--- config.mk ---
export PLATFORM = ihp-sg13g2
export DESIGN_NAME = fifo_ptr_ctrl
export DESIGN_NICKNAME = d
export VERILOG_FILES = /design/src/rtl/fifo_pkg.sv /design/src/rtl/fifo_ptr_reg.sv /design/src/rtl/fifo_ptr_ctrl.sv
export SDC_FILE = /design/constraint.sdc
export NUM_CORES = 1
export LEC_CHECK = 0
export ABC_CLOCK_PERIOD_IN_PS = 1800
export BUFFER_PORTS_ARGS = -buffer_cell sg13g2_buf_2
export CORE_UTILIZATION = 55
export CTS_BUF_LIST = sg13g2_buf_16
export CTS_CLUSTER_DIAMETER = 60
export CTS_CLUSTER_SIZE = 6
export DETAILED_ROUTE_END_ITERATION = 10
export PLACE_DENSITY = 0.91
export SYNTH_ARGS = -nofsm -noshare
export SYNTH_HDL_FRONTEND = slang
export SYNTH_HIERARCHICAL = 1
export SYNTH_SLANG_ARGS = --single-unit
--- constraint.sdc ---
create_clock -name clk -period 1.8 [get_ports clk]
set_input_delay 0.36 -clock clk [delete_from_list [all_inputs] [get_ports clk]]
set_output_delay 0.36 -clock clk [all_outputs]
set_load 0.01 [all_outputs]
--- src/rtl/fifo_pkg.sv ---
// Shared FIFO constants: default geometry, wrap-increment helper and parameter sanity checks.
// Also used by the FIFO RAM wrapper, so keep it free of module-specific logic.
package fifo_pkg;

    localparam int DEF_ADDR_W = 8;
    localparam int DEF_DEPTH  = 256;

    localparam int MIN_DEPTH  = 2;
    localparam int MAX_ADDR_W = 30;

    // Increment that returns to 0 after depth-1, so non-power-of-two depths work.
    function automatic logic [31:0] wrap_inc(input logic [31:0] ptr, input logic [31:0] depth);
        logic [31:0] nxt;
        nxt = (ptr == depth - 32'd1) ? 32'd0 : ptr + 32'd1;
        return nxt;
    endfunction

    function automatic bit cfg_ok(input int addr_w, input int depth,
                                  input int afull_th, input int aempty_th);
        bit ok;
        ok = (addr_w >= 1) && (addr_w <= MAX_ADDR_W)
          && (depth >= MIN_DEPTH) && (depth <= (1 << addr_w))
          && (afull_th > 0) && (afull_th <= depth)
          && (aempty_th >= 0) && (aempty_th < depth);
        return ok;
    endfunction

endpackage

--- src/rtl/fifo_ptr_reg.sv ---
// Enable-gated wrapping pointer register: advances one slot per enabled edge, 0..DEPTH-1.
// No backpressure of its own; the caller decides when en may be asserted.
module fifo_ptr_reg
    import fifo_pkg::*;
#(
    parameter int ADDR_W = DEF_ADDR_W,
    parameter int DEPTH  = DEF_DEPTH
) (
    input  logic              clk,
    input  logic              rst,
    input  logic              clr,
    input  logic              en,
    output logic [ADDR_W-1:0] ptr
);

    always_ff @(posedge clk or posedge rst) begin
        if (rst) begin
            ptr <= '0;
        end else if (clr) begin
            ptr <= '0;
        end else if (en) begin
            ptr <= ADDR_W'(wrap_inc(32'(ptr), 32'(DEPTH)));
        end
    end

endmodule

--- src/rtl/fifo_ptr_ctrl.sv ---
// FIFO read/write pointer controller: acks are combinational, pointers/count/flags update on the ack edge.
// Writes are refused while full and reads while empty; rejections raise a one-cycle overflow/underflow pulse.
module fifo_ptr_ctrl
    import fifo_pkg::*;
#(
    parameter int ADDR_W    = DEF_ADDR_W,
    parameter int DEPTH     = DEF_DEPTH,
    parameter int AFULL_TH  = DEPTH - 2,
    parameter int AEMPTY_TH = 1
) (
    input  logic              clk,
    input  logic              rst,
    input  logic              clr,
    input  logic              wr_req,
    input  logic              rd_req,
    output logic              wr_ack,
    output logic              rd_ack,
    output logic [ADDR_W-1:0] wp,
    output logic [ADDR_W-1:0] rp,
    output logic [ADDR_W:0]   count,
    output logic              full,
    output logic              empty,
    output logic              almost_full,
    output logic              almost_empty,
    output logic              overflow,
    output logic              underflow
);

    localparam logic [ADDR_W:0] DEPTH_C  = (ADDR_W + 1)'(DEPTH);
    localparam logic [ADDR_W:0] AFULL_C  = (ADDR_W + 1)'(AFULL_TH);
    localparam logic [ADDR_W:0] AEMPTY_C = (ADDR_W + 1)'(AEMPTY_TH);
    localparam logic [ADDR_W:0] ONE_C    = (ADDR_W + 1)'(1);

    if (!cfg_ok(ADDR_W, DEPTH, AFULL_TH, AEMPTY_TH)) begin : g_cfg_err
        $error("fifo_ptr_ctrl: inconsistent ADDR_W/DEPTH/threshold parameters");
    end

    logic [ADDR_W:0] count_nxt;

    // Acks look only at registered flags so neither request can reach the other ack.
    // rst also blocks acks so nothing is written to the RAM while in reset.
    assign wr_ack = wr_req & ~full  & ~clr & ~rst;
    assign rd_ack = rd_req & ~empty & ~clr & ~rst;

    fifo_ptr_reg #(
        .ADDR_W (ADDR_W),
        .DEPTH  (DEPTH)
    ) u_wr_ptr (
        .clk    (clk),
        .rst    (rst),
        .clr    (clr),
        .en     (wr_ack),
        .ptr    (wp)
    );

    fifo_ptr_reg #(
        .ADDR_W (ADDR_W),
        .DEPTH  (DEPTH)
    ) u_rd_ptr (
        .clk    (clk),
        .rst    (rst),
        .clr    (clr),
        .en     (rd_ack),
        .ptr    (rp)
    );

    always_comb begin
        count_nxt = count;
        if (clr) begin
            count_nxt = '0;
        end else if (wr_ack && !rd_ack) begin
            count_nxt = count + ONE_C;
        end else if (rd_ack && !wr_ack) begin
            count_nxt = count - ONE_C;
        end
    end

    // Flags decode the next count so they land on the same edge as count itself.
    always_ff @(posedge clk or posedge rst) begin
        if (rst) begin
            count        <= '0;
            full         <= 1'b0;
            empty        <= 1'b1;
            almost_full  <= 1'b0;
            almost_empty <= 1'b1;
            overflow     <= 1'b0;
            underflow    <= 1'b0;
        end else begin
            count        <= count_nxt;
            full         <= (count_nxt == DEPTH_C);
            empty        <= (count_nxt == '0);
            almost_full  <= (count_nxt >= AFULL_C);
            almost_empty <= (count_nxt <= AEMPTY_C);
            overflow     <= wr_req & full  & ~clr;
            underflow    <= rd_req & empty & ~clr;
        end
    end

endmodule

Yosys cells after proc, flatten, opt, wreduce, memory -nomap -nowiden
Index checks and enable logic that the tools add are counted.
{"block": "op_classes", "n_addsub": 4, "n_mux": 9, "div_mod_pow": 0, "reduce_logical": 7, "n_eq_ne": 3, "bitwise": 14, "magnitude_cmp": 2, "shift": 0, "mul": 0}
{"op": "8-bit two-way mux", "n": 6}
{"op": "9-bit two-way mux", "n": 3}
{"op": "8-bit by 1-bit adder with 8-bit output (second input constant)", "n": 2}
{"op": "8-bit == test (second input constant)", "n": 2}
{"op": "1-bit AND", "n": 10}
{"op": "9-bit by 1-bit adder with 9-bit output (second input constant)", "n": 1}
{"op": "9-bit == test (second input constant)", "n": 1}
{"op": "9-bit by 8-bit >= comparator with 1-bit output (second input constant)", "n": 1}
{"op": "9-bit by 1-bit <= comparator with 1-bit output (second input constant)", "n": 1}
{"op": "9-bit logical NOT", "n": 1}
{"op": "9-bit by 1-bit subtractor with 9-bit output (second input constant)", "n": 1}
{"op": "1-bit NOT", "n": 4}
{"op": "2-bit nonzero test", "n": 2}
{"op": "1-bit logical AND", "n": 2}
{"op": "1-bit logical NOT", "n": 2}
{"block": "totals", "mem_count": 0, "output_inout_bits": 33, "register_bits": 31, "ramBits": 0, "in_bits": 5, "latch_bits": 0, "romBits": 0, "word_cells": 48}

Depth between registers and ports, before layout
Gate-level depths: netlist (run 1).
{"block": "logic_depth", "word_depth": 10, "ltp_mapped": 9, "depth_no_buf": 7}

By module
The synthesis (run 1) kept the hierarchy.
{"mod": "fifo_ptr_ctrl", "area_per_inst_um2": 1696.3, "n_inst": 1, "cells_each": 106}
{"mod": "fifo_ptr_reg", "area_per_inst_um2": 682.2, "n_inst": 2, "cells_each": 37}

Least setup slack after synthesis (run 1)
Ideal clock, no wire load.
{"block": "synth_path", "path_type": "input port to flip-flop", "start": "input port clr", "end": "register full", "n_path_buf": 2, "arrival_ps": 1413, "setup_slack_ps": 267, "stages": 8, "path_cell_list": "buf_8 -> or2_1 -> buf_4 -> nor4_2 -> a22oi_1 -> xnor2_1 -> o21ai_1 -> and4_1"}
{"block": "synth_between", "elab_chain_cells": 9}
{"element": "start: declaration", "line_no": "fifo_ptr_ctrl.sv:13", "rtl": "input logic clr,"}
{"element": "1-bit NOT", "line_no": "fifo_ptr_ctrl.sv:42, fifo_ptr_ctrl.sv:43"}
{"element": "1-bit AND (2 in series)", "line_no": "fifo_ptr_ctrl.sv:42", "rtl": "assign wr_ack = wr_req & ~full & ~clr & ~rst;"}
{"element": "1-bit logical NOT", "line_no": "fifo_ptr_ctrl.sv:73", "rtl": "end else if (rd_ack && !wr_ack) begin"}
{"element": "1-bit logical AND", "line_no": "fifo_ptr_ctrl.sv:73"}
{"element": "9-bit two-way mux", "line_no": "fifo_ptr_ctrl.sv:73"}
{"element": "9-bit two-way mux", "line_no": "fifo_ptr_ctrl.sv:71", "rtl": "end else if (wr_ack && !rd_ack) begin"}
{"element": "9-bit two-way mux *", "line_no": "fifo_ptr_ctrl.sv:69", "rtl": "if (clr) begin"}
{"element": "9-bit == test *", "line_no": "fifo_ptr_ctrl.sv:90", "rtl": "full <= (count_nxt == DEPTH_C);"}
{"element": "end signal: assignment", "line_no": "fifo_ptr_ctrl.sv:90"}
{"element": "end: declaration", "line_no": "fifo_ptr_ctrl.sv:21", "rtl": "output logic full,"}
Every way passes the cells marked *; elsewhere a longest branch is shown, timed or not.
A chain may end at the register's enable or synchronous reset.

Worst setup path in the final report (run 1)
{"block": "layout_path", "start": "input port clr", "end": "register full"}
{"block": "layout_between", "elab_chain_cells": 9}
{"element": "1-bit NOT", "line_no": "fifo_ptr_ctrl.sv:42, fifo_ptr_ctrl.sv:43"}
{"element": "1-bit AND (2 in series)", "line_no": "fifo_ptr_ctrl.sv:42"}
{"element": "1-bit logical NOT", "line_no": "fifo_ptr_ctrl.sv:73"}
{"element": "1-bit logical AND", "line_no": "fifo_ptr_ctrl.sv:73"}
{"element": "9-bit two-way mux", "line_no": "fifo_ptr_ctrl.sv:73"}
{"element": "9-bit two-way mux", "line_no": "fifo_ptr_ctrl.sv:71"}
{"element": "9-bit two-way mux *", "line_no": "fifo_ptr_ctrl.sv:69"}
{"element": "net count_nxt[8]", "line_no": "fifo_ptr_ctrl.sv:38", "rtl": "logic [ADDR_W:0] count_nxt;"}
{"element": "9-bit == test *", "line_no": "fifo_ptr_ctrl.sv:90"}
The timed path passes the listed nets; every way through them passes the cells marked *.

==> qor.txt, run 1 <==
max-slew headroom at the worst pin: 0.8379
largest net degree at the start of global routing: 9
Nets: 242
RePlAce Congestion: 0.4753
DR WL/cell: 24.58 um
I/O pin cnt: 38
clk buf depth: 2
first-pass GRT wire length: 9151 um
mean post-synth cell area: 17.00 um^2
H-tree depth: 3
DR vias: 1530
min-delay worst type: reg -> reg
final setup TNS: 0 ps
drc violations: 0
antenna viol nets, final: 0
worst path arrival time: 1640 ps
worst r2r path cells: 7
worst slew pin tran: 406.4 ps
gr usage total: 0.06962
PortBufs: 37
cts-stage hold buffer count: 0
Leak: 126.1 nW
Synth Register Bits: 31
post-CTS setup buffers: 0
CP Capture Type: register
hold endpoint: u_wr_ptr/ptr[7]
internal power: 1.761 mW
initial antenna violation count: 0
drt via density: 6.483
Well Taps: 0
sequential share of power: 0.470
Distinct cells, synth: 28
Worst-path clk slew: 20 ps
CTS buffer count: 9
post-synthesis sequential area ratio: 0.4962
sw power: 0.3490 mW
status: finished, final reports clean
post-synth net total: 185
Die Y-Extent: 109.6 um
Slew Limit Fails: 0
Synth Warn #: 5
Sw Ratio: 0.1654
power per cell area: 549.9 nW/um^2
f_max: 0.6241 GHz
# diodes: 0
Final Power: 2.110 mW
Final min period: 1602 ps
CP peak stage delay: 360 ps
maximum capacitance violations: 0
clock latency on the worst-skew pair: 160 ps
hold_sp: u_wr_ptr/ptr[7]
combinational power share: 0.069
reg2reg start: count[4]
Cells after Synth: 180
Die W: 109.6 um
CP max-delay cell: nor4_1
max-fanout violation count: 0
Iter 0 DRT Violations: 176
crit path cell chain: buf_2 -> or2_1 -> nor4_1 -> a22oi_1 -> xnor2_1 -> nand2_1 -> inv_1 -> and4_1
die area: 12010 um^2
Synth Cell Area: 3061 um^2
FP Rows: 19
Overflow after GRT: 0
RR Endpoint: full
Critical Path RT: 1840 ps
worst vdd ir: 0.003250 V
post-cts gate resize count: 0
crit-path max FO: 8
share of cells above drive strength 1: 0.1992
flop-to-flop setup slack: 250 ps
vias in the first global route: 1441
CTS tree: done
synth-to-layout area growth: 25.37%
clock power share: 0.461
endpoints failing setup: 0
Hold Crit Depth: 2
CTS Sinks: 31
RSZ-0062 raised after global routing: false
ys flop type: dfrbpq_1
kind of critical path: in -> reg
Clock Tree Root: buf_16
Routed WL: 5800 um
Core ar.: 5309 um^2
number of hold violations in the final report: 0
number of detailed-route iterations in the first pass: 4
Layout Skew: 3.500 ps
hpwl dp: 4260 um
final worst path period share: 0.8902
Starting Density: 0.5766
CP Launch Type: input port
[worst max path at each step]
stage	from	endpoint	slack, ps	cells past startpoint
3_5_place_dp	clr	full	110	9
6_report	clr	full	200	8
4_1_cts	clr	full	230	8
2_1_floorplan	clr	full	270	8
3_3_place_gp	clr	full	180	7
5_1_grt	clr	full	80	8
[critical path, delay by kind of cell]
family	cells	cell delay (ps)
buf+inv	2	160
compound gates	1	170
simple gates	4	830
xor+xnor	1	110
[synthesized netlist by cell type (all sizes together), types with 2 or more instances]
master	count	area, um^2
dfrbpq	31	1519
nor2	17	123.4
xnor2	13	188.7
nand2	12	87.09
inv	11	59.88
a21oi	10	90.72
o21ai	10	90.72
or3	9	114.3
nand4	8	87.09
and2	7	63.50
buf	7	88.91
nand3	6	54.43
nor4	6	76.20
and4	5	72.58
a22oi	4	43.39
nor2b	4	36.29
xor2	4	58.06
a221oi	3	43.55
and3	3	38.10
mux2	3	54.43
nor3	2	18.14
or2	2	18.14
[final cells by class]
| class | instances | area, um^2 |
|---|---|---|
| repair buffers | 53 | 451.8 |
| clock inverters | 1 | 5.443 |
| inverters | 11 | 59.88 |
| fillers | 216 | 1471 |
| flip-flops and latches | 31 | 1519 |
| clock buffers | 9 | 408.2 |
| multi-input cells | 131 | 1393 |
[cell usage in the layout (no fill, tap or decap)]
| cell | instances |
|---|---|
| and4_1 | 5 |
| nand2_1 | 12 |
| nand3_1 | 6 |
| xnor2_1 | 13 |
| and2_1 | 7 |
| nand3b_1 | 1 |
| or2_1 | 2 |
| and3_1 | 3 |
| a21oi_1 | 10 |
| nor3_1 | 2 |
| or3_1 | 9 |
| a22oi_1 | 4 |
| buf_1 | 16 |
| nor2b_1 | 4 |
| nand2b_1 | 1 |
| mux2_1 | 3 |
| a21o_1 | 1 |
| xor2_1 | 4 |
| a221oi_1 | 3 |
| nor4_2 | 1 |
| nand4_1 | 8 |
| dfrbpq_1 | 31 |
| buf_16 | 9 |
| nor4_1 | 5 |
| inv_1 | 12 |
| buf_2 | 37 |
| o21ai_1 | 10 |
| nor2_1 | 17 |
[metal layers]
metal	routed length, um	track usage
Metal2	3204	0.1986
Metal5	9	0
Metal3	2329	0.09418
Metal4	256	0
[power by group through the flow]
stage / Sequential [mW] / Combinational (mW) / Clock, mW
after floorplan: 0.994 / 0.0916 / 0
after global placement: 0.998 / 0.141 / 0
after detailed placement: 0.997 / 0.143 / 0
after CTS: 0.991 / 0.146 / 0.980
after global routing: 0.994 / 0.162 / 1.01
final: 0.992 / 0.147 / 0.972
[kinds of logic after synthesis]
group,share of synthesized area
and+or+nand+nor,0.2650
buffers and inverters,0.04861
muxes,0.01778
xor gates and xnor gates,0.08062
AOI/OAI and AO/OA,0.09183
DFF,0.4962
[per-stage QoR]
step	util	cell area, um^2	worst slack, ps	hold slack (ps)	instances
after floorplan	-	3061	267.3	309.0	180
final	0.7228	3837	197.7	320.0	236
after CTS	0.7228	3837	234.4	319.8	236
after global routing	0.7228	3837	78.18	335.0	236
after detailed placement	0.6449	3424	110.6	308.4	226
after global placement	0.6449	3424	176.4	298.2	226
[flip-flops by register name, summed over array words and instances (netlist names)]
name and count:
almost_empty 1, almost_full 1, count 9, empty 1, full 1, overflow 1, u_rd_ptr/ptr 8, u_wr_ptr/ptr 8
underflow 1
(Power assumes the default switching activity.)
==> inputs of run 2 (changes only) <==
--- a/config.mk
+++ b/config.mk
@@ -7,13 +7,16 @@
 export LEC_CHECK = 0
 export ABC_CLOCK_PERIOD_IN_PS = 1800
 export BUFFER_PORTS_ARGS = -buffer_cell sg13g2_buf_2
+export CAP_MARGIN = 20
 export CORE_UTILIZATION = 55
 export CTS_BUF_LIST = sg13g2_buf_16
 export CTS_CLUSTER_DIAMETER = 60
 export CTS_CLUSTER_SIZE = 6
 export DETAILED_ROUTE_END_ITERATION = 10
 export PLACE_DENSITY = 0.91
+export RECOVER_POWER = 25
 export SYNTH_ARGS = -nofsm -noshare
 export SYNTH_HDL_FRONTEND = slang
 export SYNTH_HIERARCHICAL = 1
 export SYNTH_SLANG_ARGS = --single-unit
+export TNS_END_PERCENT = 20
==> run 2 against run 1 <==
Clock skew about the same; sequential power about the same; non-clock buffer count stayed put; sequential share of layout area about the same; final cell count is the same; clock power hardly changed.
==> qor.txt, run 2 (synthesis gave the netlist of run 1 again) <==
initial antenna violation count: 0 (unchanged)
Routed WL: 5798 um (was 5800 um)
gr usage total: 0.06962 (unchanged)
die area: 12010 um^2 (unchanged)
Die Y-Extent: 109.6 um (unchanged)
drc violations: 0 (unchanged)
crit-path max FO: 6 (was 8)
RePlAce Congestion: 0.4753 (unchanged)
worst vdd ir: 0.003250 V (about the same)
Nets: 242 (unchanged)
Starting Density: 0.5766 (unchanged)
maximum capacitance violations: 0 (unchanged)
Worst-path clk slew: 20 ps (about the same)
clock latency on the worst-skew pair: 160 ps (about the same)
DR WL/cell: 24.57 um (was 24.58 um)
Overflow after GRT: 0 (unchanged)
endpoints failing setup: 0 (unchanged)
worst slew pin tran: 403.3 ps (was 406.4 ps)
CP Launch Type: input port (unchanged)
Die W: 109.6 um (unchanged)
sw power: 0.3487 mW (was 0.3490 mW)
synth-to-layout area growth: 25.31% (was 25.37%)
min-delay worst type: reg -> reg (unchanged)
hpwl dp: 4260 um (unchanged)
status: finished, final reports clean (unchanged)
f_max: 0.6268 GHz (was 0.6241 GHz)
CTS Sinks: 31 (unchanged)
RSZ-0062 raised after global routing: false (unchanged)
antenna viol nets, final: 0 (unchanged)
clock power share: 0.461 (about the same)
Critical Path RT: 1840 ps (about the same)
Well Taps: 0 (unchanged)
Layout Skew: 3.500 ps (about the same)
Sw Ratio: 0.1653 (was 0.1654)
commonest non-fill, non-tap cells in the layout: buf_2 (36), dfrbpq_1 (31), nor2_1 (17), buf_1 (17), xnor2_1 (13) (was buf_2 (37), dfrbpq_1 (31), nor2_1 (17))
Biggest register: count (unchanged)
Leak: 126.1 nW (about the same)
DP Cell Count: 226 (unchanged)
FP Rows: 19 (unchanged)
max-fanout violation count: 0 (unchanged)
I/O pin cnt: 38 (unchanged)
PortBufs: 37 (unchanged)
largest net degree at the start of global routing: 9 (unchanged)
first-pass GRT wire length: 9151 um (unchanged)
Core ar.: 5309 um^2 (unchanged)
combinational power share: 0.069 (about the same)
post-CTS setup buffers: 0 (unchanged)
Final min period: 1596 ps (was 1602 ps)
CP Capture Type: register (unchanged)
drt via density: 6.470 (was 6.483)
biggest regs: count x9, u_rd_ptr/ptr x8, u_wr_ptr/ptr x8 (unchanged)
DR vias: 1527 (was 1530)
sequential share of power: 0.470 (about the same)
H-tree depth: 3 (unchanged)
CTS tree: done (unchanged)
Iter 0 DRT Violations: 167 (was 176)
commonest non-fill, non-tap cell in the layout: buf_2 (unchanged)
max-slew headroom at the worst pin: 0.8391 (was 0.8379)
worst path arrival time: 1630 ps (was 1640 ps)
Clock Tree Root: buf_16 (unchanged)
cts-stage hold buffer count: 0 (unchanged)
max reg flops: 9 (unchanged)
power per cell area: 550.0 nW/um^2 (was 549.9 nW/um^2)
number of detailed-route iterations in the first pass: 4 (unchanged)
Finished Layout Cells: 236 (unchanged)
CTS buffer count: 9 (unchanged)
number of hold violations in the final report: 0 (unchanged)
final worst path period share: 0.8864 (was 0.8902)
internal power: 1.761 mW (about the same)
kind of critical path: in -> reg (unchanged)
# diodes: 0 (unchanged)
clk buf depth: 2 (unchanged)
vias in the first global route: 1441 (unchanged)
post-cts gate resize count: 0 (unchanged)
share of cells above drive strength 1: 0.1949 (was 0.1992)
Slew Limit Fails: 0 (unchanged)
final setup TNS: 0 ps (unchanged)
[run 2: cell types whose count changed in the layout (fill, tap and decap cells not counted)]
cell	before	now
buf_1	16	17
buf_2	37	36
[run 2: through the flow]
| stage | utilization | setup slack [ps] | instance area, um^2 | hold WS (ps) | total power, mW |
|---|---|---|---|---|---|
| floorplan | - | 267.3 | 3061 | 309.0 | 1.086 |
| global placement | 0.6449 | 176.4 | 3424 | 298.2 | 1.139 |
| detailed placement | 0.6449 | 110.6 | 3424 | 308.4 | 1.140 |
| CTS | 0.7228 | 234.4 | 3837 | 319.8 | 2.117 |
| global route | 0.7225 | 71.61 | 3836 | 335.0 | 2.164 |
| finish | 0.7225 | 204.5 | 3836 | 319.8 | 2.110 |
[run 2: layer usage]
metal   global-route usage  part of all wire  wire length (um)
Metal2              0.1986              0.56              3259
Metal3             0.09418              0.40              2307
Metal4                   0             0.038               221
Metal5                   0            0.0016                 9
[run 2: power by group through the flow]
stage	clock network [mW]	logic [mW]	registers [mW]
floorplan	0	0.0916	0.994
global placement	0	0.141	0.998
detailed placement	0	0.143	0.997
CTS	0.980	0.146	0.991
global route	1.01	0.162	0.994
finish	0.972	0.146	0.992
[run 2: path summary, 6_finish.rpt]
kind	slack (ps)	depth (start not counted)	endpoint	start
min in group asynchronous	640	2	u_wr_ptr/ptr[0]	rst
max reg2reg	260	7	full	count[4]
max in group asynchronous	800	4	count[0]	rst
max	200	8	full	rst
min reg2reg	320	2	u_wr_ptr/ptr[7]	u_wr_ptr/ptr[7]
min	320	2	u_wr_ptr/ptr[7]	u_wr_ptr/ptr[7]
[run 2: area by class of cell]
cell class	count	area [um^2]
flip-flops and latches	31	1519
fillers	216	1473
clock inverters	1	5.443
repair buffers	53	450.0
multi-input cells	131	1393
inverters	11	59.88
clock buffers	9	408.2
[run 2: worst max-delay path, cell delays in order]
cell and delay [ps]:
buf_1 100, or2_1 180, nor4_1 360, a22oi_1 170, xnor2_1 110, nand2_1 140, inv_1 70, and4_1 150
==> inputs of run 3 (changes only) <==
--- a/config.mk
+++ b/config.mk
@@ -15,6 +15,9 @@
 export DETAILED_ROUTE_END_ITERATION = 10
 export PLACE_DENSITY = 0.91
 export RECOVER_POWER = 25
+export SETUP_SLACK_MARGIN = 0.4
+export SKIP_CTS_REPAIR_TIMING = 1
+export SLEW_MARGIN = 20
 export SYNTH_ARGS = -nofsm -noshare
 export SYNTH_HDL_FRONTEND = slang
 export SYNTH_HIERARCHICAL = 1
==> run 3 against run 2 <==
Count of clock-buffer cells in the layout stayed put; sequential power is 0.6% higher; highest routed layer is now Metal4; via count is 17% higher; combinational power is 18% higher; total power is 1.8% higher.
==> qor.txt, run 3 (synthesis gave the netlist of run 1 again) <==
Starting Density: 0.5766 (unchanged)
commonest non-fill, non-tap cell in the layout: buf_2 (unchanged)
Worst-path clk slew: 20 ps (about the same)
Clock Tree Root: buf_16 (unchanged)
Nets: 258 (was 242)
Critical Path RT: 1800 ps (was 1840 ps)
Die W: 109.6 um (unchanged)
biggest regs: count x9, u_rd_ptr/ptr x8, u_wr_ptr/ptr x8 (unchanged)
largest net degree at the start of global routing: 9 (unchanged)
Core ar.: 5309 um^2 (unchanged)
flop-to-flop setup slack: 340 ps (was 260 ps)
CP peak stage delay: 200 ps (was 360 ps)
initial antenna violation count: 0 (unchanged)
gr usage total: 0.07880 (was 0.06962)
hold slack: 317.0 ps (was 319.8 ps)
Finished Layout Cells: 252 (was 236)
worst path arrival time: 1580 ps (was 1630 ps)
DP Cell Count: 225 (was 226)
final setup TNS: 0 ps (unchanged)
max-fanout violation count: 0 (unchanged)
Fill cells: 198 (was 216)
CP max-delay cell: or2_2 (was nor4_1)
design area: 4061 um^2 (was 3836 um^2)
Overflow after GRT: 0 (unchanged)
drt via density: 7.107 (was 6.470)
f_max: 0.6345 GHz (was 0.6268 GHz)
worst slew pin tran: 269.0 ps (was 403.3 ps)
crit path cell chain: buf_1 -> or2_2 -> buf_2 -> nor4_2 -> buf_2 -> a22oi_1 -> mux2_1 -> nand4_1 -> o21ai_1 (was buf_1 -> or2_1 -> nor4_1 -> a22oi_1 -> xnor2_1 -> nand2_1 -> inv_1 -> and4_1)
Setup crit end: almost_full (was full)
hpwl dp: 4418 um (was 4260 um)
crit-path max FO: 6 (unchanged)
final worst path period share: 0.8756 (was 0.8864)
worst vdd ir: 0.004790 V (was 0.003250 V)
synth-to-layout area growth: 32.66% (was 25.31%)
PortBufs: 37 (unchanged)
# diodes: 0 (unchanged)
I/O pin cnt: 38 (unchanged)
worst path bufs/invs: 3 (was 2)
Leak: 116.3 nW (was 126.1 nW)
CTS tree: done (unchanged)
CTS Sinks: 31 (unchanged)
fin worst setup slack: 223.8 ps (was 204.5 ps)
power per cell area: 529.0 nW/um^2 (was 550.0 nW/um^2)
max reg flops: 9 (unchanged)
RSZ-0062 raised after global routing: true (was false)
FP Rows: 19 (unchanged)
CP Capture Type: register (unchanged)
crit-path most repeated cell: buf_2
Layout Skew: 1.836 ps (was 3.500 ps)
CP Launch Point: rst (unchanged)
number of detailed-route iterations in the first pass: 4 (unchanged)
delay-heaviest family, CP: simple AND/OR/NAND/NOR gates (unchanged)
DR vias: 1791 (was 1527)
CP Launch Type: input port (unchanged)
Die Y-Extent: 109.6 um (unchanged)
CTS buffer count: 9 (unchanged)
endpoints failing setup: 0 (unchanged)
clk buf depth: 2 (unchanged)
Iter 0 DRT Violations: 213 (was 167)
Post-DP Area: 3417 um^2 (was 3424 um^2)
Slew Limit Fails: 0 (unchanged)
antenna viol nets, final: 0 (unchanged)
min-delay worst type: in -> reg (was reg -> reg)
drc violations: 0 (unchanged)
maximum capacitance violations: 0 (unchanged)
number of hold violations in the final report: 0 (unchanged)
clock latency on the worst-skew pair: 160 ps (about the same)
worst r2r path cells: 7 (unchanged)
max-slew headroom at the worst pin: 0.8927 (was 0.8391)
Biggest register: count (unchanged)
RePlAce Congestion: 0.4933 (was 0.4753)
Final min period: 1576 ps (was 1596 ps)
vias in the first global route: 1527 (was 1441)
DR WL/cell: 30.29 um (was 24.57 um)
status: finished, final reports clean (unchanged)
share of cells above drive strength 1: 0.2619 (was 0.1949)
Crit path depth: 9 (was 8)
die area: 12010 um^2 (unchanged)
H-tree depth: 3 (unchanged)
Routed WL: 7633 um (was 5798 um)
pre-CTS setup slack: 113.4 ps (was 110.6 ps)
reg2reg start: full (was count[4])
RR Endpoint: almost_full (was full)
Well Taps: 0 (unchanged)
first-pass GRT wire length: 10380 um (was 9151 um)
kind of critical path: in -> reg (unchanged)
commonest non-fill, non-tap cells in the layout: buf_2 (41), dfrbpq_1 (27), buf_1 (27) (was buf_2 (36), dfrbpq_1 (31), nor2_1 (17), buf_1 (17), xnor2_1 (13))
==> run 3: cell count changes in the layout (fill, tap and decap cells not counted), moves of 2 or more <==
cell,previous run,this run
nor4_1,5,2
buf_2,36,41
dfrbpq_1,31,27
dfrbpq_2,0,4
nand2_2,0,2
nand2_1,12,10
nor4_2,1,4
buf_1,17,27
==> run 3: report_power, final <==
| part | total [mW] | internal, mW | switching, mW |
|---|---|---|---|
| clock network | 0.977 | 0.726 | 0.251 |
| logic | 0.173 | 0.0737 | 0.0990 |
| registers | 0.998 | 0.977 | 0.0217 |
==> run 3: layer usage <==
metal	vias to the layer above	routed length (um)	global-route usage
Metal4	0	1220	0.008427
Metal5	-	0	0
Metal2	820	3631	0.2267
Metal1	809	-	-
Metal3	162	2781	0.09893
==> run 3: worst min-delay path by stage <==
stage | endpoint | depth (start not counted) | slack, ps | startpoint
after floorplan | u_rd_ptr/ptr[7] | 2 | 310 | u_rd_ptr/ptr[7]
after global placement | u_rd_ptr/ptr[7] | 2 | 300 | u_rd_ptr/ptr[7]
after detailed placement | u_wr_ptr/ptr[7] | 2 | 310 | u_wr_ptr/ptr[7]
after CTS | u_wr_ptr/ptr[6] | 2 | 330 | u_wr_ptr/ptr[6]
after global routing | u_rd_ptr/ptr[5] | 2 | 320 | clr
final | u_rd_ptr/ptr[5] | 2 | 320 | clr
==> run 3: metrics by stage <==
step                      utilization  power, mW
after global routing           0.7649      2.202
after detailed placement       0.6435      1.141
final                          0.7649      2.148
after global placement         0.6435      1.137
after floorplan                     -      1.086
after CTS                      0.7215      2.123
==> run 3: cell type report <==
| type | instances | area (um^2) | share of cell area |
|---|---|---|---|
| Inverter | 11 | 59.88 | 0.01475 |
| Multi-Input combinational cell | 131 | 1448 | 0.3566 |
| Sequential cell | 31 | 1526 | 0.3758 |
| Clock buffer | 9 | 408.2 | 0.1005 |
| Clock inverter | 1 | 5.443 | 0.001340 |
| Timing Repair Buffer | 69 | 613.3 | 0.1510 |
